[src/rtl/alu_ctrl_decode_stage.sv]
// alu_ctrl_decode_stage
// Decodes the MIPS opcode/funct in ID into a 3-bit ALU op plus EX control.
// The result is registered into the ID/EX pipeline register, with the
// hazard-unit stall and flush applied. A saturating counter tracks how many
// illegal encodings reached EX.
//
// Valid semantics: valid_d marks a real instruction in ID and valid_e marks
// a real instruction in EX. There is no ready path; the hazard unit applies
// back-pressure through stall and cancels instructions through flush.
// The per-edge priority is rst > flush > stall > load. A load with
// valid_d=0 writes a bubble.
module alu_ctrl_decode_stage #(
    parameter int CNT_W = 8
) (
    input  logic             clk,
    input  logic             rst,
    input  logic [5:0]       opcode_d,
    input  logic [5:0]       funct_d,
    input  logic             valid_d,
    input  logic             stall,
    input  logic             flush,
    output logic [2:0]       alu_control_e,
    output logic             alu_src_e,
    output logic             reg_write_e,
    output logic             valid_e,
    output logic             illegal_e,
    output logic [CNT_W-1:0] illegal_cnt
);

    localparam logic [2:0] OP_ADD  = 3'b000;
    localparam logic [2:0] OP_SUB  = 3'b001;
    localparam logic [2:0] OP_AND  = 3'b010;
    localparam logic [2:0] OP_OR   = 3'b011;
    localparam logic [2:0] OP_XOR  = 3'b100;
    localparam logic [2:0] OP_NOR  = 3'b101;
    localparam logic [2:0] OP_SLT  = 3'b110;
    localparam logic [2:0] OP_SLTU = 3'b111;

    localparam logic [CNT_W-1:0] CNT_MAX = '1;

    logic [2:0] dec_ctrl;
    logic       dec_src;
    logic       dec_rw;
    logic       dec_ill;

    // Combinational decode of the ID instruction; unlisted encodings are flagged illegal.
    always_comb begin
        dec_ctrl = OP_ADD;
        dec_src  = 1'b0;
        dec_rw   = 1'b0;
        dec_ill  = 1'b0;
        case (opcode_d)
            6'h00: begin
                dec_rw = 1'b1;
                case (funct_d)
                    6'h20, 6'h21: dec_ctrl = OP_ADD;
                    6'h22, 6'h23: dec_ctrl = OP_SUB;
                    6'h24:        dec_ctrl = OP_AND;
                    6'h25:        dec_ctrl = OP_OR;
                    6'h26:        dec_ctrl = OP_XOR;
                    6'h27:        dec_ctrl = OP_NOR;
                    6'h2A:        dec_ctrl = OP_SLT;
                    6'h2B:        dec_ctrl = OP_SLTU;
                    default: begin
                        dec_rw  = 1'b0;
                        dec_ill = 1'b1;
                    end
                endcase
            end
            6'h08, 6'h09: begin dec_ctrl = OP_ADD;  dec_src = 1'b1; dec_rw = 1'b1; end
            6'h0A:        begin dec_ctrl = OP_SLT;  dec_src = 1'b1; dec_rw = 1'b1; end
            6'h0B:        begin dec_ctrl = OP_SLTU; dec_src = 1'b1; dec_rw = 1'b1; end
            6'h0C:        begin dec_ctrl = OP_AND;  dec_src = 1'b1; dec_rw = 1'b1; end
            6'h0D:        begin dec_ctrl = OP_OR;   dec_src = 1'b1; dec_rw = 1'b1; end
            6'h0E:        begin dec_ctrl = OP_XOR;  dec_src = 1'b1; dec_rw = 1'b1; end
            6'h23:        begin dec_ctrl = OP_ADD;  dec_src = 1'b1; dec_rw = 1'b1; end
            6'h2B:        begin dec_ctrl = OP_ADD;  dec_src = 1'b1; dec_rw = 1'b0; end
            6'h04:        begin dec_ctrl = OP_SUB;  dec_src = 1'b0; dec_rw = 1'b0; end
            default:      dec_ill = 1'b1;
        endcase
    end

    // ID/EX register: reset clears, flush loads a bubble, stall holds, otherwise loads decode.
    always_ff @(posedge clk or posedge rst) begin
        if (rst) begin
            alu_control_e <= 3'b000;
            alu_src_e     <= 1'b0;
            reg_write_e   <= 1'b0;
            valid_e       <= 1'b0;
            illegal_e     <= 1'b0;
        end else if (flush) begin
            alu_control_e <= 3'b000;
            alu_src_e     <= 1'b0;
            reg_write_e   <= 1'b0;
            valid_e       <= 1'b0;
            illegal_e     <= 1'b0;
        end else if (!stall) begin
            if (valid_d) begin
                alu_control_e <= dec_ctrl;
                alu_src_e     <= dec_src;
                reg_write_e   <= dec_rw;
                valid_e       <= 1'b1;
                illegal_e     <= dec_ill;
            end else begin
                alu_control_e <= 3'b000;
                alu_src_e     <= 1'b0;
                reg_write_e   <= 1'b0;
                valid_e       <= 1'b0;
                illegal_e     <= 1'b0;
            end
        end
    end

    // Saturating count of valid illegal instructions loaded into EX; hold and flush never count.
    always_ff @(posedge clk or posedge rst) begin
        if (rst) begin
            illegal_cnt <= '0;
        end else if (!flush && !stall && valid_d && dec_ill && (illegal_cnt != CNT_MAX)) begin
            illegal_cnt <= illegal_cnt + 1'b1;
        end
    end

endmodule

[config.mk]
export PLATFORM = asap7
export DESIGN_NAME = alu_ctrl_decode_stage
export DESIGN_NICKNAME = d
export VERILOG_FILES = /design/src/rtl/alu_ctrl_decode_stage.sv
export SDC_FILE = /design/constraint.sdc
export NUM_CORES = 1
export LEC_CHECK = 0
export BUFFER_PORTS_ARGS = -buffer_cell BUFx2_ASAP7_75t_R
export CELL_PAD_IN_SITES_DETAIL_PLACEMENT = 0
export CELL_PAD_IN_SITES_GLOBAL_PLACEMENT = 2
export CORE_UTILIZATION = 35
export CORNER = TC
export CTS_BUF_LIST = BUFx4_ASAP7_75t_R BUFx8_ASAP7_75t_R BUFx16f_ASAP7_75t_R
export DETAILED_ROUTE_END_ITERATION = 7
export PLACE_DENSITY_LB_ADDON = 0.1
export SKIP_CTS_REPAIR_TIMING = 1
export SLEW_MARGIN = 15
export SYNTH_ARGS = -nofsm -noshare
export SYNTH_HDL_FRONTEND = slang
export SYNTH_SLANG_ARGS = --single-unit
[constraint.sdc]
# times in ps, capacitances in fF
create_clock -name clk -period 477 [get_ports clk]
set_input_delay 95.4 -clock clk [delete_from_list [all_inputs] [get_ports clk]]
set_output_delay 95.4 -clock clk [all_outputs]
set_load 2 [all_outputs]
[asap7_excerpts/config.mk]
# Some lines of asap7/config.mk
# The design's config.mk overrides what is set with ?=.
export DONT_USE_CELLS          = *x1p*_ASAP7* *xp*_ASAP7*
export DONT_USE_CELLS          += SDF* ICG*
export PLACE_DENSITY ?= 0.60
export MIN_ROUTING_LAYER       ?= M2
export MIN_CLK_ROUTING_LAYER   ?= M4
export MAX_ROUTING_LAYER       ?= M7
[asap7_excerpts/tech.lef]
# Some lines of asap7/lef/asap7_tech_1x_201209.lef
LAYER M1
  TYPE ROUTING ;
  DIRECTION VERTICAL ;
  PITCH 0.036 ;
  WIDTH 0.018 ;
END M1
LAYER M2
  TYPE ROUTING ;
  DIRECTION HORIZONTAL ;
  WIDTH 0.018 ;
  PITCH 0.045 0.036 ;
END M2
LAYER M3
  TYPE ROUTING ;
  DIRECTION VERTICAL ;
  PITCH 0.036 ;
  WIDTH 0.018 ;
END M3
LAYER M4
  TYPE ROUTING ;
  DIRECTION HORIZONTAL ;
  PITCH 0.048 ;
  WIDTH 0.024 ;
END M4
LAYER M5
  TYPE ROUTING ;
  DIRECTION VERTICAL ;
  PITCH 0.048 ;
  WIDTH 0.024 ;
END M5
LAYER M6
  TYPE ROUTING ;
  DIRECTION HORIZONTAL ;
  PITCH 0.064 ;
  WIDTH 0.032 ;
END M6
LAYER M7
  TYPE ROUTING ;
  DIRECTION VERTICAL ;
  PITCH 0.064 ;
  WIDTH 0.032 ;
  TYPE ROUTING ;
  DIRECTION VERTICAL ;
END M7
# Some lines of asap7/lef/asap7sc7p5t_28_R_1x_220121a.lef
SITE asap7sc7p5t
  CLASS CORE ;
  SIZE 0.054 BY 0.270 ;
END asap7sc7p5t
[asap7_excerpts/setRC.tcl]
# Some lines of asap7/setRC.tcl
# Resistance in kohm and capacitance in fF, per um of wire. Final timing uses extracted values instead.
set_layer_rc -layer M2 -resistance 4.62311E-02 -capacitance 1.84542E-01
set_layer_rc -layer M3 -resistance 3.63251E-02 -capacitance 1.53955E-01
set_layer_rc -layer M4 -resistance 2.03083E-02 -capacitance 1.89434E-01
set_layer_rc -layer M5 -resistance 1.93005E-02 -capacitance 1.71593E-01
set_layer_rc -layer M6 -resistance 1.18619E-02 -capacitance 1.76146E-01
set_layer_rc -layer M7 -resistance 1.25311E-02 -capacitance 1.47030E-01
set_wire_rc -signal -resistance 3.23151E-02 -capacitance 1.73323E-01
set_wire_rc -clock -resistance 5.13971E-02 -capacitance 1.44549E-01
[asap7_excerpts/cells.lib]
/* Parts of the Liberty data used for synthesis and timing (excerpt, values as in the source). It
   holds, for a selection of cell families, the type with the most instances after synthesis of the
   first run. Some cells of the worst setup path after layout of the first run are included. Delay
   tables are given for some arcs of that path, cut to the rows and columns near its slews and
   loads. Of an arc's conditions, only those that set its delay on the path are kept. The other
   tables are samples, cut to their first index points. All files have the units and conditions of
   the first. Everything else is left out. */
/* asap7/lib/NLDM/asap7sc7p5t_INVBUF_RVT_TT_nldm_220122.lib.gz */
library (asap7sc7p5t_INVBUF_RVT_TT_nldm_211120) {
  delay_model : table_lookup;
  capacitive_load_unit (1,ff);
  leakage_power_unit : "1pW";
  time_unit : "1ps";
  voltage_unit : "1V";
  nom_temperature : 25;
  nom_voltage : 0.7;
  operating_conditions (PVT_0P7V_25C) {
    process : 1;
    temperature : 25;
    voltage : 0.7;
  }
  cell (INVx1_ASAP7_75t_R) {
    area : 0.04374;
    leakage_power () {
      value : 51.1588;
    }
    pin (Y) {
      direction : output;
      function : "!A";
    }
    pin (A) {
      direction : input;
      capacitance : 0.619928;
      rise_capacitance : 0.619928;
      fall_capacitance : 0.619647;
    }
  }
}
/* asap7/lib/NLDM/asap7sc7p5t_OA_RVT_TT_nldm_211120.lib.gz */
library (asap7sc7p5t_OA_RVT_TT_nldm_211120) {
  lu_table_template (delay_template_7x7_x1) {
    variable_1 : input_net_transition;
    variable_2 : total_output_net_capacitance;
  }
  cell (OA211x2_ASAP7_75t_R) {
    area : 0.11664;
    pin (Y) {
      direction : output;
      function : "(A1 * B * C) + (A2 * B * C)";
      timing () {
        related_pin : "C";
        timing_sense : positive_unate;
        timing_type : combinational;
        when : "(A1 * A2 * B)";
        cell_fall (delay_template_7x7_x1) {
          index_1 ("20, 40, 80");
          index_2 ("1.44, 2.88");
          values ( \
            "42.104, 46.1781", \
            "49.774, 53.8421", \
            "64.0913, 68.2256" \
          );
        }
      }
    }
    pin (A1) {
      direction : input;
      capacitance : 0.488092;
      rise_capacitance : 0.483123;
      fall_capacitance : 0.488092;
    }
    pin (A2) {
      direction : input;
      capacitance : 0.516908;
      rise_capacitance : 0.516651;
      fall_capacitance : 0.516908;
    }
    pin (B) {
      direction : input;
      capacitance : 0.393812;
      rise_capacitance : 0.393812;
      fall_capacitance : 0.387549;
    }
    pin (C) {
      direction : input;
      capacitance : 0.404454;
      rise_capacitance : 0.404454;
      fall_capacitance : 0.395856;
    }
  }
}
/* asap7/lib/NLDM/asap7sc7p5t_SEQ_RVT_TT_nldm_220123.lib */
library (asap7sc7p5t_SEQ_RVT_TT_nldm_220123) {
  lu_table_template (delay_template_7x7) {
    variable_1 : input_net_transition;
    variable_2 : total_output_net_capacitance;
  }
  power_lut_template (passive_power_template_7x1) {
    variable_1 : input_transition_time;
  }
  cell (DFFASRHQNx1_ASAP7_75t_R) {
    area : 0.37908;
    leakage_power () {
      value : 288.555;
    }
    pin (QN) {
      direction : output;
      function : "IQN";
      timing () {
        related_pin : "CLK";
        timing_sense : non_unate;
        timing_type : rising_edge;
        cell_fall (delay_template_7x7) {
          index_1 ("20, 40");
          index_2 ("2.88, 5.76");
          values ( \
            "72.3062, 85.7377", \
            "77.9739, 91.4094" \
          );
        }
      }
    }
    pin (CLK) {
      direction : input;
      capacitance : 0.462899;
      rise_capacitance : 0.462899;
      fall_capacitance : 0.461096;
      internal_power () {
        when : "(!D * !RESETN * !SETN * !QN)";
        rise_power (passive_power_template_7x1) {
          index_1 ("5, 10, 20");
          values ( \
            "0.267014, 0.264108, 0.259228" \
          );
        }
      }
    }
    pin (D) {
      direction : input;
      capacitance : 0.561679;
      rise_capacitance : 0.561679;
      fall_capacitance : 0.558755;
    }
    pin (RESETN) {
      direction : input;
      capacitance : 0.73979;
      rise_capacitance : 0.73979;
      fall_capacitance : 0.737324;
    }
    pin (SETN) {
      direction : input;
      capacitance : 1.07945;
      rise_capacitance : 1.07724;
      fall_capacitance : 1.07945;
    }
    ff (IQN,IQNN) {
      clear : "!SETN";
      clocked_on : "CLK";
      next_state : "!D";
      preset : "!RESETN";
    }
  }
}
/* asap7/lib/NLDM/asap7sc7p5t_SIMPLE_RVT_TT_nldm_211120.lib.gz */
library (asap7sc7p5t_SIMPLE_RVT_TT_nldm_211120) {
  lu_table_template (delay_template_7x7_x1) {
    variable_1 : input_net_transition;
    variable_2 : total_output_net_capacitance;
  }
  cell (AND2x2_ASAP7_75t_R) {
    area : 0.08748;
    pin (Y) {
      direction : output;
      function : "(A * B)";
      timing () {
        related_pin : "B";
        timing_sense : positive_unate;
        timing_type : combinational;
        cell_fall (delay_template_7x7_x1) {
          index_1 ("10, 20");
          index_2 ("1.44, 2.88");
          values ( \
            "20.6979, 23.8095", \
            "24.3725, 27.4639" \
          );
        }
      }
    }
    pin (A) {
      direction : input;
      capacitance : 0.483326;
      rise_capacitance : 0.483326;
      fall_capacitance : 0.470103;
    }
    pin (B) {
      direction : input;
      capacitance : 0.526322;
      rise_capacitance : 0.526025;
      fall_capacitance : 0.526322;
    }
  }
  cell (AND3x1_ASAP7_75t_R) {
    area : 0.08748;
    leakage_power () {
      value : 100.76;
    }
    pin (Y) {
      direction : output;
      function : "(A * B * C)";
    }
    pin (A) {
      direction : input;
      capacitance : 0.589755;
      rise_capacitance : 0.589102;
      fall_capacitance : 0.589755;
    }
    pin (B) {
      direction : input;
      capacitance : 0.553015;
      rise_capacitance : 0.553015;
      fall_capacitance : 0.541101;
    }
    pin (C) {
      direction : input;
      capacitance : 0.55229;
      rise_capacitance : 0.55229;
      fall_capacitance : 0.539277;
    }
  }
  cell (OR3x1_ASAP7_75t_R) {
    area : 0.08748;
    leakage_power () {
      value : 98.7865;
    }
    pin (Y) {
      direction : output;
      function : "(A) + (B) + (C)";
    }
    pin (A) {
      direction : input;
      capacitance : 0.591509;
      rise_capacitance : 0.591509;
      fall_capacitance : 0.589412;
    }
    pin (B) {
      direction : input;
      capacitance : 0.553062;
      rise_capacitance : 0.541743;
      fall_capacitance : 0.553062;
    }
    pin (C) {
      direction : input;
      capacitance : 0.553348;
      rise_capacitance : 0.540973;
      fall_capacitance : 0.553348;
    }
  }
  cell (OR4x1_ASAP7_75t_R) {
    area : 0.10206;
    pin (Y) {
      direction : output;
      function : "(A) + (B) + (C) + (D)";
      timing () {
        related_pin : "B";
        timing_sense : positive_unate;
        timing_type : combinational;
        cell_fall (delay_template_7x7_x1) {
          index_1 ("20, 40, 80");
          index_2 ("1.44, 2.88");
          values ( \
            "41.6042, 48.1986", \
            "46.2311, 52.866", \
            "53.6617, 60.4896" \
          );
        }
      }
    }
    pin (A) {
      direction : input;
      capacitance : 0.596175;
      rise_capacitance : 0.596175;
      fall_capacitance : 0.592498;
    }
    pin (B) {
      direction : input;
      capacitance : 0.551855;
      rise_capacitance : 0.541074;
      fall_capacitance : 0.551855;
    }
    pin (C) {
      direction : input;
      capacitance : 0.547777;
      rise_capacitance : 0.537029;
      fall_capacitance : 0.547777;
    }
    pin (D) {
      direction : input;
      capacitance : 0.567232;
      rise_capacitance : 0.554792;
      fall_capacitance : 0.567232;
    }
  }
  cell (OR5x1_ASAP7_75t_R) {
    area : 0.11664;
    pin (Y) {
      direction : output;
      function : "(A) + (B) + (C) + (D) + (E)";
      timing () {
        related_pin : "E";
        timing_sense : positive_unate;
        timing_type : combinational;
        cell_fall (delay_template_7x7_x1) {
          index_1 ("10, 20, 40");
          index_2 ("1.44, 2.88, 5.76");
          values ( \
            "51.051, 58.3369, 70.1981", \
            "52.9409, 60.2208, 72.0801", \
            "56.1852, 63.4548, 75.3126" \
          );
        }
      }
    }
    pin (A) {
      direction : input;
      capacitance : 0.516661;
      rise_capacitance : 0.516661;
      fall_capacitance : 0.515297;
    }
    pin (B) {
      direction : input;
      capacitance : 0.469667;
      rise_capacitance : 0.458156;
      fall_capacitance : 0.469667;
    }
    pin (C) {
      direction : input;
      capacitance : 0.468006;
      rise_capacitance : 0.456165;
      fall_capacitance : 0.468006;
    }
    pin (D) {
      direction : input;
      capacitance : 0.468636;
      rise_capacitance : 0.457041;
      fall_capacitance : 0.468636;
    }
    pin (E) {
      direction : input;
      capacitance : 0.505944;
      rise_capacitance : 0.493509;
      fall_capacitance : 0.505944;
    }
  }
  cell (XNOR2x1_ASAP7_75t_R) {
    area : 0.17496;
    pin (Y) {
      direction : output;
      function : "(A * B) + (!A * !B)";
      timing () {
        related_pin : "B";
        timing_sense : negative_unate;
        timing_type : combinational;
        when : "!A";
        cell_rise (delay_template_7x7_x1) {
          index_1 ("10, 20, 40");
          index_2 ("0.72, 1.44");
          values ( \
            "11.5028, 14.4283", \
            "13.9732, 17.0987", \
            "17.5456, 21.2578" \
          );
        }
      }
    }
    pin (A) {
      direction : input;
      capacitance : 1.51956;
      rise_capacitance : 1.48636;
      fall_capacitance : 1.51956;
    }
    pin (B) {
      direction : input;
      capacitance : 1.51635;
      rise_capacitance : 1.50544;
      fall_capacitance : 1.51635;
    }
  }
}
* Cells and area after synthesis of the first run, for the excerpt's cell types
Instances and area:
- INVx1 | count 32, area of all instances 1.400 um^2
- DFFASRHQNx1 | count 15, area of all instances 5.686 um^2
- AND3x1 | count 9, area of all instances 0.787 um^2
- OR3x1 | count 8, area of all instances 0.700 um^2
- XNOR2x1 | count 6, area of all instances 1.050 um^2
- OA211x2 | count 5, area of all instances 0.583 um^2
- OR5x1 | count 3, area of all instances 0.350 um^2
- OR4x1 | count 2, area of all instances 0.204 um^2
- AND2x2 | count 2, area of all instances 0.175 um^2
- other types (19) | count 35, area of all instances 3.835 um^2
- all cells | count 117, area of all instances 14.770 um^2

* Cell delays on the worst setup path of the routed design of the first run
With extracted wires. A load is pins plus wire; the timer also models wire resistance, so a delay can differ from the table's value at that load.
Launch: path kind register to register, launch clock arrival 50.9 ps
Arcs:
- DFFASRHQNx1 | timing arc CLK->QN, edges rise->fall, input wire delay 0.0 ps, slew at the input 20.9 ps, load capacitance 4.18 fF, arc delay 78.3 ps
- OR4x1 | timing arc B->Y, edges fall->fall, input wire delay 0.6 ps, slew at the input 48.7 ps, load capacitance 2.11 fF, arc delay 50.9 ps
- OR5x1 | timing arc E->Y, edges fall->fall, input wire delay 0.2 ps, slew at the input 24.8 ps, load capacitance 3.44 fF, arc delay 63.1 ps
- OA211x2 | timing arc C->Y, edges fall->fall, input wire delay 0.5 ps, slew at the input 36.7 ps, load capacitance 1.64 fF, arc delay 49.0 ps
- AND2x2 | timing arc B->Y, edges fall->fall, input wire delay 0.3 ps, slew at the input 16.2 ps, load capacitance 1.55 fF, arc delay 23.2 ps
- XNOR2x1 | timing arc B->Y, edges fall->rise, input wire delay 0.1 ps, slew at the input 11.1 ps, load capacitance 0.61 fF, arc delay 11.3 ps
At the end point: arrival 328.4 ps, data required time 512.3 ps, setup slack 183.8 ps

==> results of run 1 <==
registers in the layout, indices dropped and copies added, names as in the netlist:
name / flops
illegal_cnt: 8
valid_e: 1
reg_write_e: 1
illegal_e: 1
alu_src_e: 1
alu_control_e: 3
area by class of cell:
class	instances	area, um2	area share
sequential	15	5.686	0.2984
multi-input combinational	67	7.348	0.3856
clock inverter	1	0.05832	0.003060
clock buffer	3	0.3062	0.01607
inverter	32	1.400	0.07345
timing repair buffer	31	2.260	0.1186
tap	46	1.341	0.07039
tie	15	0.6561	0.03443
per-layer routing:
layer | track usage | wire [um]
M2 | 0.1268 | 122
M3 | 0.09208 | 131
M4 | 0.02323 | 29
M5 | 0.02688 | 13
M6 | 0 | 0
M7 | 0 | 0
critical path: cells and delay by family (launching register included):
family / cells / cell delay (ps)
AND/OR/NAND/NOR: 3 / 137
XOR/XNOR: 1 / 11
AO/OA/AOI/OAI: 1 / 49
flip-flops: 1 / 78
power groups by stage:
stage / sequential (mW) / combinational, mW / clock [mW]
floorplan: 0.0585 / 0.0374 / 0
global placement: 0.0601 / 0.0547 / 0
detailed placement: 0.0605 / 0.0551 / 0
CTS: 0.0595 / 0.0552 / 0.0248
global route: 0.0603 / 0.0579 / 0.0258
finish: 0.0594 / 0.0545 / 0.0246
kinds of logic (layout without fill, tap and decap cells):
family          count (synthesis)  after routing  synth area share
xor+xnor                        8              8           0.09279
other cells                     1             15          0.002962
simple gates                   39             39            0.2537
compound gates                 20             20            0.1510
buf+inv                        34             67            0.1145
flops                          15             15            0.3850
cell usage in the layout, fill, tap and decap left out, drive strengths merged:
| cell | count |
|---|---|
| NAND3 | 1 |
| NAND2 | 2 |
| OR2 | 3 |
| OR4 | 2 |
| AO32 | 1 |
| OA33 | 1 |
| AOI21 | 2 |
| AO21 | 5 |
| NOR2 | 2 |
| OAI21 | 4 |
| OAI22 | 1 |
| AND5 | 1 |
| INV | 33 |
| XNOR2 | 7 |
| OR5 | 3 |
| BUF | 34 |
| XOR2 | 1 |
| OA21 | 1 |
| AND2 | 2 |
| DFFASRHQN | 15 |
| OA211 | 5 |
| AND4 | 3 |
| TIEHI | 15 |
| OR3 | 8 |
| AND3 | 12 |
stage by stage:
step / area (um2) / setup WS, ps / hold slack [ps] / utilization
3_5_place_dp: 18.69 / 145.6 / 56.94 / 0.4684
6_report: 19.06 / 183.8 / 56.33 / 0.4775
2_1_floorplan: 15.38 / 180.1 / 54.75 / -
4_1_cts: 19.06 / 185.6 / 56.39 / 0.4775
5_1_grt: 19.06 / 177.7 / 57.39 / 0.4775
3_3_place_gp: 18.69 / 149.0 / 56.51 / 0.4684
worst paths after layout:
| kind | endpoint | slack, ps | cells after the start |
|---|---|---|---|
| worst min-delay path | alu_control_e[1]$_DFFE_PP0P_ | 56 | 1 |
| worst max-delay path | illegal_cnt[2]$_DFFE_PP0P_ | 184 | 5 |
| min in group asynchronous | illegal_cnt[6]$_DFFE_PP0P_ | 71 | 2 |
| max in group asynchronous | alu_control_e[2]$_DFFE_PP0P_ | 378 | 2 |
| worst max register to register | illegal_cnt[2]$_DFFE_PP0P_ | 184 | 5 |
| worst min register to register | alu_control_e[1]$_DFFE_PP0P_ | 56 | 1 |
==> results by group, run 1 <==
Detailed routing
  • Routed Antenna Nets: 0
  • Residual DRC: 0
  • Initial drt markers: 2
  • Vias: around 1,100
  • WL/cell: ~1.4 um
  • DR vias/cell: ~5.4
  • DRT Pass-1 Iters: 2
  • DRT Wirelength: 296 um

Clock tree
  • CTS Buffer Depth: 2
  • Clock Latency Late Sink: 51 ps
  • H-tree Lvls: 1
  • Num CTS Buffers: 3
  • CTS sink cnt: 15
  • CTS tree: done
  • Worst-path clk slew: approximately 21 ps
  • Root Buffer: BUFx4

Final layout
  • Fillers: 240
  • Inserted Diodes: 0
  • Non-Filler Instances: 210
  • Fraction of layout cells with a size suffix above 1: 0.3293
  • Area growth from synthesis to layout: 29.02%
  • Final net count: roughly 180

Logic synthesis
  • Cells after Synth: approximately 120
  • Post-synth top cells: INVx1 (32), DFFASRHQNx1 (15), AND3x1 (9), OR3x1 (8), XNOR2x1 (6)
  • Main synth FF type: DFFASRHQNx1
  • Flops & latches, synth: 15
  • Most common cell in the netlist: INVx1
  • Syn_area_per_cell: roughly 0.13 um2
  • Yosys warns: 1
  • Post-synthesis cell type with the largest combined area: DFFASRHQNx1
  • Async SR Flop Fraction: 1.000
  • Post-synth top area share: 0.3850
  • Register area share after synthesis: 0.3850
  • Mapped cell area: 14.77 um2
  • Count of different cell masters after synthesis: 28
  • Synth top area cells: DFFASRHQNx1 (38%), INVx1 (9.5%), XNOR2x1 (7.1%)

GRT
  • First-pass GRT wire length: between 400 and 500 um
  • All-Layer GR Usage: 0.05422
  • GRT Residual Overflow: 0
  • Vias in the first global route: 1,082
  • Largest net degree at the start of global routing: 16

Place
  • Gpl congestion: 0.4787
  • HPWL Detailed: between 200 and 250 um
  • Dpl cells: slightly above 200
  • Number of port buffers: 31

Timing
  • Setup TNS: 0 ps
  • RSZ-0062 raised after global routing: no
  • Crit path time final: 293.2 ps
  • Count of final setup violators: 0
  • Max-slew violation count: 0
  • F_max: between 3 and 4 GHz
  • Clock skew: ~0.42 ps
  • Worst-margin pin slew: around 130 ps
  • Tcrit/Tclk final: 0.6146
  • Final Hold Vio Count: 0
  • Slew margin rel.: 0.5963

Die
  • Total Die Area: 72.18 um2
  • Die X: ~8.5 um
  • I/O Pins: 32
  • Cell Rows: 23
  • Core ar.: 39.91 um2
  • Chip Height: around 8.5 um
  • Effective utilization at floorplan: 0.3701

Min path
  • Worst hold-check path type: flip-flop to flip-flop
  • Hold Crit Start: alu_control_e[1]$_DFFE_PP0P_

Worst setup path
  • Critical path launch point type: flip-flop
  • Crit-path cells: OR4x1 > OR5x1 > OA211x2 > AND2x2 > XNOR2x1
  • Setup Crit Path Kind: flip-flop to flip-flop
  • Crit path required time: around 510 ps
  • Worst Setup SP: illegal_cnt[1]$_DFFE_PP0P_
  • Reg2reg start: illegal_cnt[1]$_DFFE_PP0P_
  • Crit-path max cell delay: between 70 and 80 ps
  • Crit path arrival time: approximately 330 ps
  • CP endpoint kind: flip-flop
  • Crit path max fanout: 5
  • CP max stage cell: DFFASRHQNx1

Power and ir drop
  • Total power: about 0.14 mW
  • Sequential Power Share: 0.429
  • Power Internal: approximately 0.085 mW
  • Clock power share: 0.177
  • Switching power total: ~0.053 mW
  • Switching power share of the total: 0.3864
  • Combinational Power Share: 0.394
  • Power Density: around 7300 mW/mm2
  • Pleak: between 10 and 15 nW
  • VDD IR-drop max: 1486 uV

Outcome
  • Status: completed

Flow run
  • Max-Cap Viols: 0
(Power assumes the default switching activity.)
==> run 2: changes to the inputs <==
--- a/config.mk
+++ b/config.mk
@@ -5,10 +5,11 @@
 export SDC_FILE = /design/constraint.sdc
 export NUM_CORES = 1
 export LEC_CHECK = 0
+export ABC_AREA = 1
 export BUFFER_PORTS_ARGS = -buffer_cell BUFx2_ASAP7_75t_R
 export CELL_PAD_IN_SITES_DETAIL_PLACEMENT = 0
 export CELL_PAD_IN_SITES_GLOBAL_PLACEMENT = 2
-export CORE_UTILIZATION = 35
+export CORE_UTILIZATION = 32
 export CORNER = TC
 export CTS_BUF_LIST = BUFx4_ASAP7_75t_R BUFx8_ASAP7_75t_R BUFx16f_ASAP7_75t_R
 export DETAILED_ROUTE_END_ITERATION = 7
==> constraint.sdc (replaced) <==
# times in ps, capacitances in fF
create_clock -name clk -period 240 [get_ports clk]
set_input_delay 48 -clock clk [delete_from_list [all_inputs] [get_ports clk]]
set_output_delay 48 -clock clk [all_outputs]
set_load 2 [all_outputs]
==> results by group, run 2 <==
Clock tree
  • H-tree Lvls: 1 (unchanged)
  • CTS Buffer Depth: 2 (unchanged)
  • Clock Latency Late Sink: 50 ps (about the same)
  • Root Buffer: BUFx4
  • CTS tree: done
  • CTS sink cnt: 15 (unchanged)
  • Worst-path clk slew: 19 ps (about the same)
  • Num CTS Buffers: 3 (unchanged)

Final layout
  • Area growth from synthesis to layout: 43.57%
  • Max reg flops: 8 (unchanged)
  • Final net count: 255 (+40%)
  • Most frequent cells in the layout: BUFx3 (34), BUFx2 (30), INVx1 (27), NAND2x1 (18)
  • Largest registers: illegal_cnt (8), alu_control_e (3)
  • Top reg by flops: illegal_cnt
  • Core Util, Final: 0.4789 (+0.001389)
  • Inserted Diodes: 0 (unchanged)
  • Fillers: 351 (+46%)
  • Fraction of layout cells with a size suffix above 1: 0.4515 (+0.1222)
  • Most common cell after layout, fill and taps aside: BUFx3

Power and ir drop
  • Sequential Power Share: 0.229 (-0.200)
  • Switching power total: 0.1830 mW (+240%)
  • Switching power share of the total: 0.4198 (+0.03342)
  • VDD IR-drop max: 3756 uV (+150%)
  • Pleak: 22.35 nW (+74%)
  • Combinational Power Share: 0.647 (+0.253)
  • Power Density: 15,480 mW/mm2 (+110%)
  • Power Internal: 0.2528 mW (+200%)
  • Clock power share: 0.124 (-0.053)
  • Total power: 0.4358 mW (+210%)

Die
  • Chip Height: 9.828 um (+16%)
  • Die X: 9.828 um (+16%)
  • I/O Pins: 32 (unchanged)
  • Total Die Area: 96.59 um2 (+34%)
  • Effective utilization at floorplan: 0.3336 (-0.03655)
  • Cell Rows: 28 (+22%)
  • Core ar.: 58.79 um2 (+47%)

Logic synthesis
  • Synth top area cells: DFFASRHQNx1 (29%), NOR2x2 (8.2%), NAND2x1 (8.0%)
  • Post-synthesis cell type with the largest combined area: DFFASRHQNx1
  • Most common cell in the netlist: INVx1
  • Main synth FF type: DFFASRHQNx1
  • Yosys warns: 1 (unchanged)
  • Flops & latches, synth: 15 (unchanged)
  • Post-synth top area share: 0.2900 (-0.09503)
  • Post-synth top cells: INVx1 (28), NAND2x1 (18), DFFASRHQNx1 (15), NOR2x1 (13), NOR2x2 (11)
  • Mapped cell area: 19.61 um2 (+33%)
  • Count of different cell masters after synthesis: 27 (-3.6%)
  • Syn_area_per_cell: 0.1299 um2 (+2.9%)
  • Register area share after synthesis: 0.2900 (-0.09503)
  • Async SR Flop Fraction: 1.000 (unchanged)
  • Cells after Synth: 151 (+29%)

Flow run
  • Max-Cap Viols: 0 (unchanged)

Detailed routing
  • DR vias/cell: 5.014 (-6.5%)
  • Routed Antenna Nets: 0 (unchanged)
  • Routed M2 length: 153 um (+25%)
  • Vias: 1,469 (+30%)
  • WL/cell: 1.287 um (-8.7%)
  • Routed wl M4: 19 um (-34%)
  • DRT Wirelength: 377 um (+27%)
  • M3 wire len: 182 um (+39%)
  • Initial drt markers: 17 (+15)
  • DRT Pass-1 Iters: 3 (+1)
  • Residual DRC: 0 (unchanged)

Timing
  • Tcrit/Tclk final: 1.025 (+0.4099)
  • Crit path time final: 245.9 ps (-47.29 ps)
  • RSZ-0062 raised after global routing: yes
  • Max-slew violation count: 0 (unchanged)
  • F_max: 4.067 GHz (+19%)
  • Worst-margin pin slew: 133.3 ps (+4.160 ps)
  • Setup WS post-layout: -5.894 ps (-189.7 ps)
  • Slew margin rel.: 0.5833 (-0.01300)
  • Count of final setup violators: 7 (+7)
  • Clock skew: 0.2702 ps (-0.1469 ps)
  • Final Hold Vio Count: 0 (unchanged)

Outcome
  • Status: complete, but fails checks
  • Failing checks: setup timing

GRT
  • Vias in the first global route: 1,553 (+44%)
  • First-pass GRT wire length: 663 um (+38%)
  • GRT Residual Overflow: 0 (unchanged)
  • All-Layer GR Usage: 0.05243 (-0.001781)
  • Largest net degree at the start of global routing: 16 (unchanged)

Worst setup path
  • CP endpoint kind: flip-flop
  • Crit path required time: 275 ps (-237 ps)
  • Crit path max fanout: 3 (-2)
  • Setup Crit Path Kind: flip-flop to flip-flop
  • Critical path launch point type: flip-flop
  • Crit path arrival time: 281 ps (-47 ps)

Place
  • Number of port buffers: 31 (unchanged)
  • Gpl congestion: 0.5289 (+10%)
  • HPWL Detailed: 327 um (+32%)

Min path
  • Worst hold-check path type: input port to async pin
==> run 2: changes by cell type after synthesis, moves of 5 or more <==
cell | before | now
OR3x1 | 8 | 3
AND3x1 | 9 | 3
XNOR2x1 | 6 | 0
NAND2x1 | 2 | 18
NOR2x1 | 2 | 13
NOR3x1 | 0 | 8
AOI21x1 | 2 | 8
OA211x2 | 5 | 0
NOR2x2 | 0 | 11
==> run 2: worst paths after layout <==
| check | start | to | slack (ps) | depth (start not counted) |
|---|---|---|---|---|
| max reg2reg | illegal_cnt[0]$_DFFE_PP0P_ | illegal_cnt[2]$_DFFE_PP0P_ | -6 | 8 |
| min in group clk | flush | alu_control_e[2]$_DFFE_PP0P_ | 40 | 4 |
| min | rst | valid_e$_DFFE_PP0P_ | 27 | 2 |
| max in group asynchronous | rst | alu_control_e[0]$_DFFE_PP0P_ | 188 | 2 |
| max | illegal_cnt[0]$_DFFE_PP0P_ | illegal_cnt[2]$_DFFE_PP0P_ | -6 | 8 |
| min reg2reg | alu_control_e[0]$_DFFE_PP0P_ | alu_control_e[0]$_DFFE_PP0P_ | 57 | 1 |
==> run 2: worst max-delay path: stages, from the launching register on <==
cell and delay [ps]:
DFFASRHQNx1 72, NOR2x2 20, NAND2x2 15, NOR2x2 16
NAND3x2 13, OAI21x1 32, BUFx6f 30, NOR3x1 18
NOR2x2 13
==> run 2: cell families (layout without fill, tap and decap cells) <==
| family | count (synthesis) | after routing | synth area share |
|---|---|---|---|
| XOR/XNOR | 5 | 5 | 0.04089 |
| AO/OA/AOI/OAI | 26 | 26 | 0.1606 |
| AND/OR/NAND/NOR | 68 | 68 | 0.4082 |
| other | 1 | 15 | 0.002230 |
| buffers and inverters | 36 | 108 | 0.09814 |
| flip-flops | 15 | 15 | 0.2900 |
==> run 2: cell type report <==
| type | count | area, um2 | share of cell area |
|---|---|---|---|
| clock buffer | 4 | 0.4082 | 0.01450 |
| inverter | 36 | 1.939 | 0.06888 |
| multi-input combinational | 99 | 12.09 | 0.4293 |
| sequential | 15 | 5.686 | 0.2020 |
| tap | 56 | 1.633 | 0.05800 |
| tie | 15 | 0.6561 | 0.02330 |
| timing repair buffer | 68 | 5.745 | 0.2040 |
==> run 2: routing by layer <==
layer  part of all wire  track usage
M7                    0            0
M6                    0            0
M5                0.058      0.01865
M4                0.050      0.01914
M3                 0.48       0.1057
M2                 0.41       0.1119
==> run 2: power by group through the flow <==
stage | Clock (mW) | Combinational, mW | Sequential [mW]
3_3_place_gp | 0 | 0.263 | 0.101
3_5_place_dp | 0 | 0.264 | 0.102
6_report | 0.0541 | 0.282 | 0.0997
5_1_grt | 0.0582 | 0.295 | 0.101
2_1_floorplan | 0 | 0.177 | 0.111
4_1_cts | 0.0555 | 0.266 | 0.0999
==> run 2: stage by stage <==
stage	hold slack [ps]	instance area (um2)	instances	TNS [ps]	setup WS (ps)
after CTS	27.75	27.64	289	-55.04	-8.943
after detailed placement	58.29	27.24	285	-172.8	-21.97
after global routing	30.81	28.15	293	-105.5	-16.50
after global placement	58.39	27.24	285	-145.8	-18.99
after floorplan	54.65	20.22	165	-268.2	-38.32
final	26.55	28.15	293	-31.88	-5.894
==> run 3: changes to the inputs <==
--- a/config.mk
+++ b/config.mk
@@ -7,6 +7,7 @@
 export LEC_CHECK = 0
 export ABC_AREA = 1
 export BUFFER_PORTS_ARGS = -buffer_cell BUFx2_ASAP7_75t_R
+export CAP_MARGIN = 20
 export CELL_PAD_IN_SITES_DETAIL_PLACEMENT = 0
 export CELL_PAD_IN_SITES_GLOBAL_PLACEMENT = 2
 export CORE_UTILIZATION = 32
@@ -14,7 +15,6 @@
 export CTS_BUF_LIST = BUFx4_ASAP7_75t_R BUFx8_ASAP7_75t_R BUFx16f_ASAP7_75t_R
 export DETAILED_ROUTE_END_ITERATION = 7
 export PLACE_DENSITY_LB_ADDON = 0.1
-export SKIP_CTS_REPAIR_TIMING = 1
 export SLEW_MARGIN = 15
 export SYNTH_ARGS = -nofsm -noshare
 export SYNTH_HDL_FRONTEND = slang
==> constraint.sdc (replaced) <==
# times in ps, capacitances in fF
create_clock -name clk -period 215 [get_ports clk]
set_input_delay 43 -clock clk [delete_from_list [all_inputs] [get_ports clk]]
set_output_delay 43 -clock clk [all_outputs]
set_load 2 [all_outputs]
==> results by group, run 3 (same netlist as run 2, synthesis figures left out) <==
Power and ir drop
  • Power Density: 19,250 mW/mm2 (+24%)
  • VDD IR-drop max: 4546 uV (+21%)
  • Total power: 0.5896 mW (+35%)
  • Pleak: 26.27 nW (+18%)

Worst setup path
  • Crit path max fanout: 4 (+1)
  • Critical Path Most Common Cell: NOR2x2
  • Crit-path cells: NOR2x2 > NAND2x2 > NOR2x2 > NAND3x2 > OAI21x1 > BUFx6f > NOR3x2 > NOR2x2
  • Cell count along the critical path: 8 (unchanged)
  • R2R depth: 8 (unchanged)
  • Buf/Inv on CP: 1 (unchanged)
  • CP Capture Point: illegal_cnt[6]$_DFFE_PP0P_
  • Crit path arrival time: 279 ps (-2 ps)
  • Crit path required time: 249 ps (-26 ps)
  • R2R Path End: illegal_cnt[6]$_DFFE_PP0P_
  • Crit-path max cell delay: 72 ps (about the same)
  • Critical path launch point type: flip-flop
  • Reg2reg setup slack: -30 ps (-24 ps)
  • Worst Setup SP: illegal_cnt[0]$_DFFE_PP0P_
  • Crit path max-delay family: simple AND/OR/NAND/NOR gates
  • CP endpoint kind: flip-flop
  • Setup Crit Path Kind: flip-flop to flip-flop
  • CP max stage cell: DFFASRHQNx1
  • Reg2reg start: illegal_cnt[0]$_DFFE_PP0P_

Detailed routing
  • Residual DRC: 0 (unchanged)
  • DR vias/cell: 5.102 (+1.8%)
  • Vias: 1,556 (+5.9%)
  • M3 wire len: 193 um (+6.0%)
  • Initial drt markers: 16 (-1)
  • DRT Pass-1 Iters: 3 (unchanged)
  • Routed Antenna Nets: 0 (unchanged)
  • DRT Wirelength: 398 um (+5.6%)
  • Routed wl M4: 27 um (+42%)
  • WL/cell: 1.305 um (+1.4%)
  • Routed M2 length: 158 um (+3.3%)

Die
  • Core ar.: 58.79 um2 (unchanged)
  • Total Die Area: 96.59 um2 (unchanged)
  • Die X: 9.828 um (unchanged)
  • I/O Pins: 32 (unchanged)
  • Effective utilization at floorplan: 0.3336 (unchanged)
  • Chip Height: 9.828 um (unchanged)
  • Cell Rows: 28 (unchanged)

Final layout
  • Area growth from synthesis to layout: 56.21%
  • Non-Filler Instances: 305 (+4.1%)
  • Final net count: 267 (+4.7%)
  • Max reg flops: 8 (unchanged)
  • Fraction of layout cells with a size suffix above 1: 0.4980 (+0.04652)
  • Inserted Diodes: 0 (unchanged)
  • Fillers: 335 (-4.6%)
  • Top reg by flops: illegal_cnt
  • Most common cell after layout, fill and taps aside: BUFx3
  • Most frequent cells in the layout: BUFx3 (38), INVx1 (25), BUFx2 (24), NAND2x1 (18), BUFx6f (17)
  • Largest registers: illegal_cnt (8), alu_control_e (3)

Outcome
  • Status: complete, but fails checks
  • Failing checks: setup timing

Timing
  • Count of final setup violators: 11 (+4)
  • RSZ-0062 raised after global routing: yes
  • F_max: 4.088 GHz (+0.52%)
  • Slew margin rel.: 0.5728 (-0.01052)
  • Final Hold Vio Count: 0 (unchanged)
  • Crit path time final: 244.6 ps (-1.272 ps)
  • Worst-margin pin slew: 136.7 ps (+3.366 ps)
  • Tcrit/Tclk final: 1.138 (+0.1132)
  • Clock skew: 2.509 ps (+2.239 ps)
  • Max-slew violation count: 0 (unchanged)
  • Setup WS post-layout: -29.62 ps (-23.73 ps)

Place
  • HPWL Detailed: 324.7 um (-0.70%)
  • Number of port buffers: 31 (unchanged)
  • Gpl congestion: 0.5539 (+4.7%)
  • Dpl cells: 287 (+0.70%)

GRT
  • Vias in the first global route: 1,589 (+2.3%)
  • GRT Residual Overflow: 0 (unchanged)
  • Largest net degree at the start of global routing: 16 (unchanged)
  • All-Layer GR Usage: 0.05390 (+0.001463)
  • First-pass GRT wire length: 686 um (+3.5%)

Clock tree
  • CTS sink cnt: 15 (unchanged)
  • CTS tree: done
  • Num CTS Buffers: 3 (unchanged)
  • CTS Buffer Depth: 2 (unchanged)
  • Worst-path clk slew: 20 ps (about the same)
  • H-tree Lvls: 1 (unchanged)
  • Root Buffer: BUFx4
  • Clock Latency Late Sink: 50 ps (about the same)

Flow run
  • Max-Cap Viols: 0 (unchanged)

Min path
  • Worst hold-check path type: input port to async pin
==> run 3: how the worst min path moves through the flow <==
stage,slack [ps],end,cells past startpoint,start
detailed placement,58,alu_src_e$_DFFE_PP0P_,1,alu_src_e$_DFFE_PP0P_
global route,24,alu_control_e[0]$_DFFE_PP0P_,2,rst
global placement,57,alu_control_e[0]$_DFFE_PP0P_,1,alu_control_e[0]$_DFFE_PP0P_
floorplan,52,alu_control_e[0]$_DFFE_PP0P_,1,rst
CTS,22,valid_e$_DFFE_PP0P_,2,rst
finish,22,valid_e$_DFFE_PP0P_,2,rst
==> run 3: power by group <==
group          internal [mW]  total, mW  switching (mW)
clock network         0.0264     0.0544          0.0280
logic                  0.235      0.424           0.189
registers             0.0941      0.111          0.0170
==> run 3: final cells by class <==
class | instances | area (um2) | area share
Multi-Input combinational cell | 99 | 12.48 | 0.4074
Timing Repair Buffer | 80 | 7.815 | 0.2551
Sequential cell | 15 | 5.686 | 0.1856
Inverter | 36 | 1.997 | 0.06521
Tap cell | 56 | 1.633 | 0.05331
Tie cell | 15 | 0.6561 | 0.02142
Clock buffer | 3 | 0.3062 | 0.009995
Clock inverter | 1 | 0.05832 | 0.001904
==> run 3: worst reg2reg max path, delay by kind of cell (launching register included) <==
family	cells	stage delay, ps
flip-flops	1	72
AND/OR/NAND/NOR	6	92
buffers and inverters	1	34
AO/OA/AOI/OAI	1	31
==> run 3: per-layer routing <==
layer | GRT usage | up-vias | share of wire
M3 | 0.1086 | 55 | 0.48
M5 | 0.01431 | 0 | 0.045
M4 | 0.02289 | 19 | 0.068
M7 | 0 | - | 0
M1 | - | 644 | -
M2 | 0.1164 | 838 | 0.40
M6 | 0 | 0 | 0
==> run 3: through the flow <==
stage          setup WS, ps  TNS, ps  utilization  cell area, um2  hold slack [ps]
3_3_place_gp         -37.45   -378.9       0.4675           27.48            56.81
3_5_place_dp         -41.55   -408.7       0.4675           27.48            57.86
5_1_grt              -39.23   -320.0       0.5211           30.63            24.16
6_report             -29.62   -229.7       0.5211           30.63            22.10
4_1_cts              -31.84   -236.2       0.5126           30.14            21.94
2_1_floorplan        -63.32   -467.5            -           20.24            52.49
==> run 3: what timing repair did <==
| item | 4_1_cts | 5_1_grt |
|---|---|---|
| hold buffers | 0 | 0 |
| resized for setup | 27 | 4 |
| pin swaps | 10 | 1 |
| setup buffers | 11 | 4 |
| setup endpoints to repair | 14 | 14 |
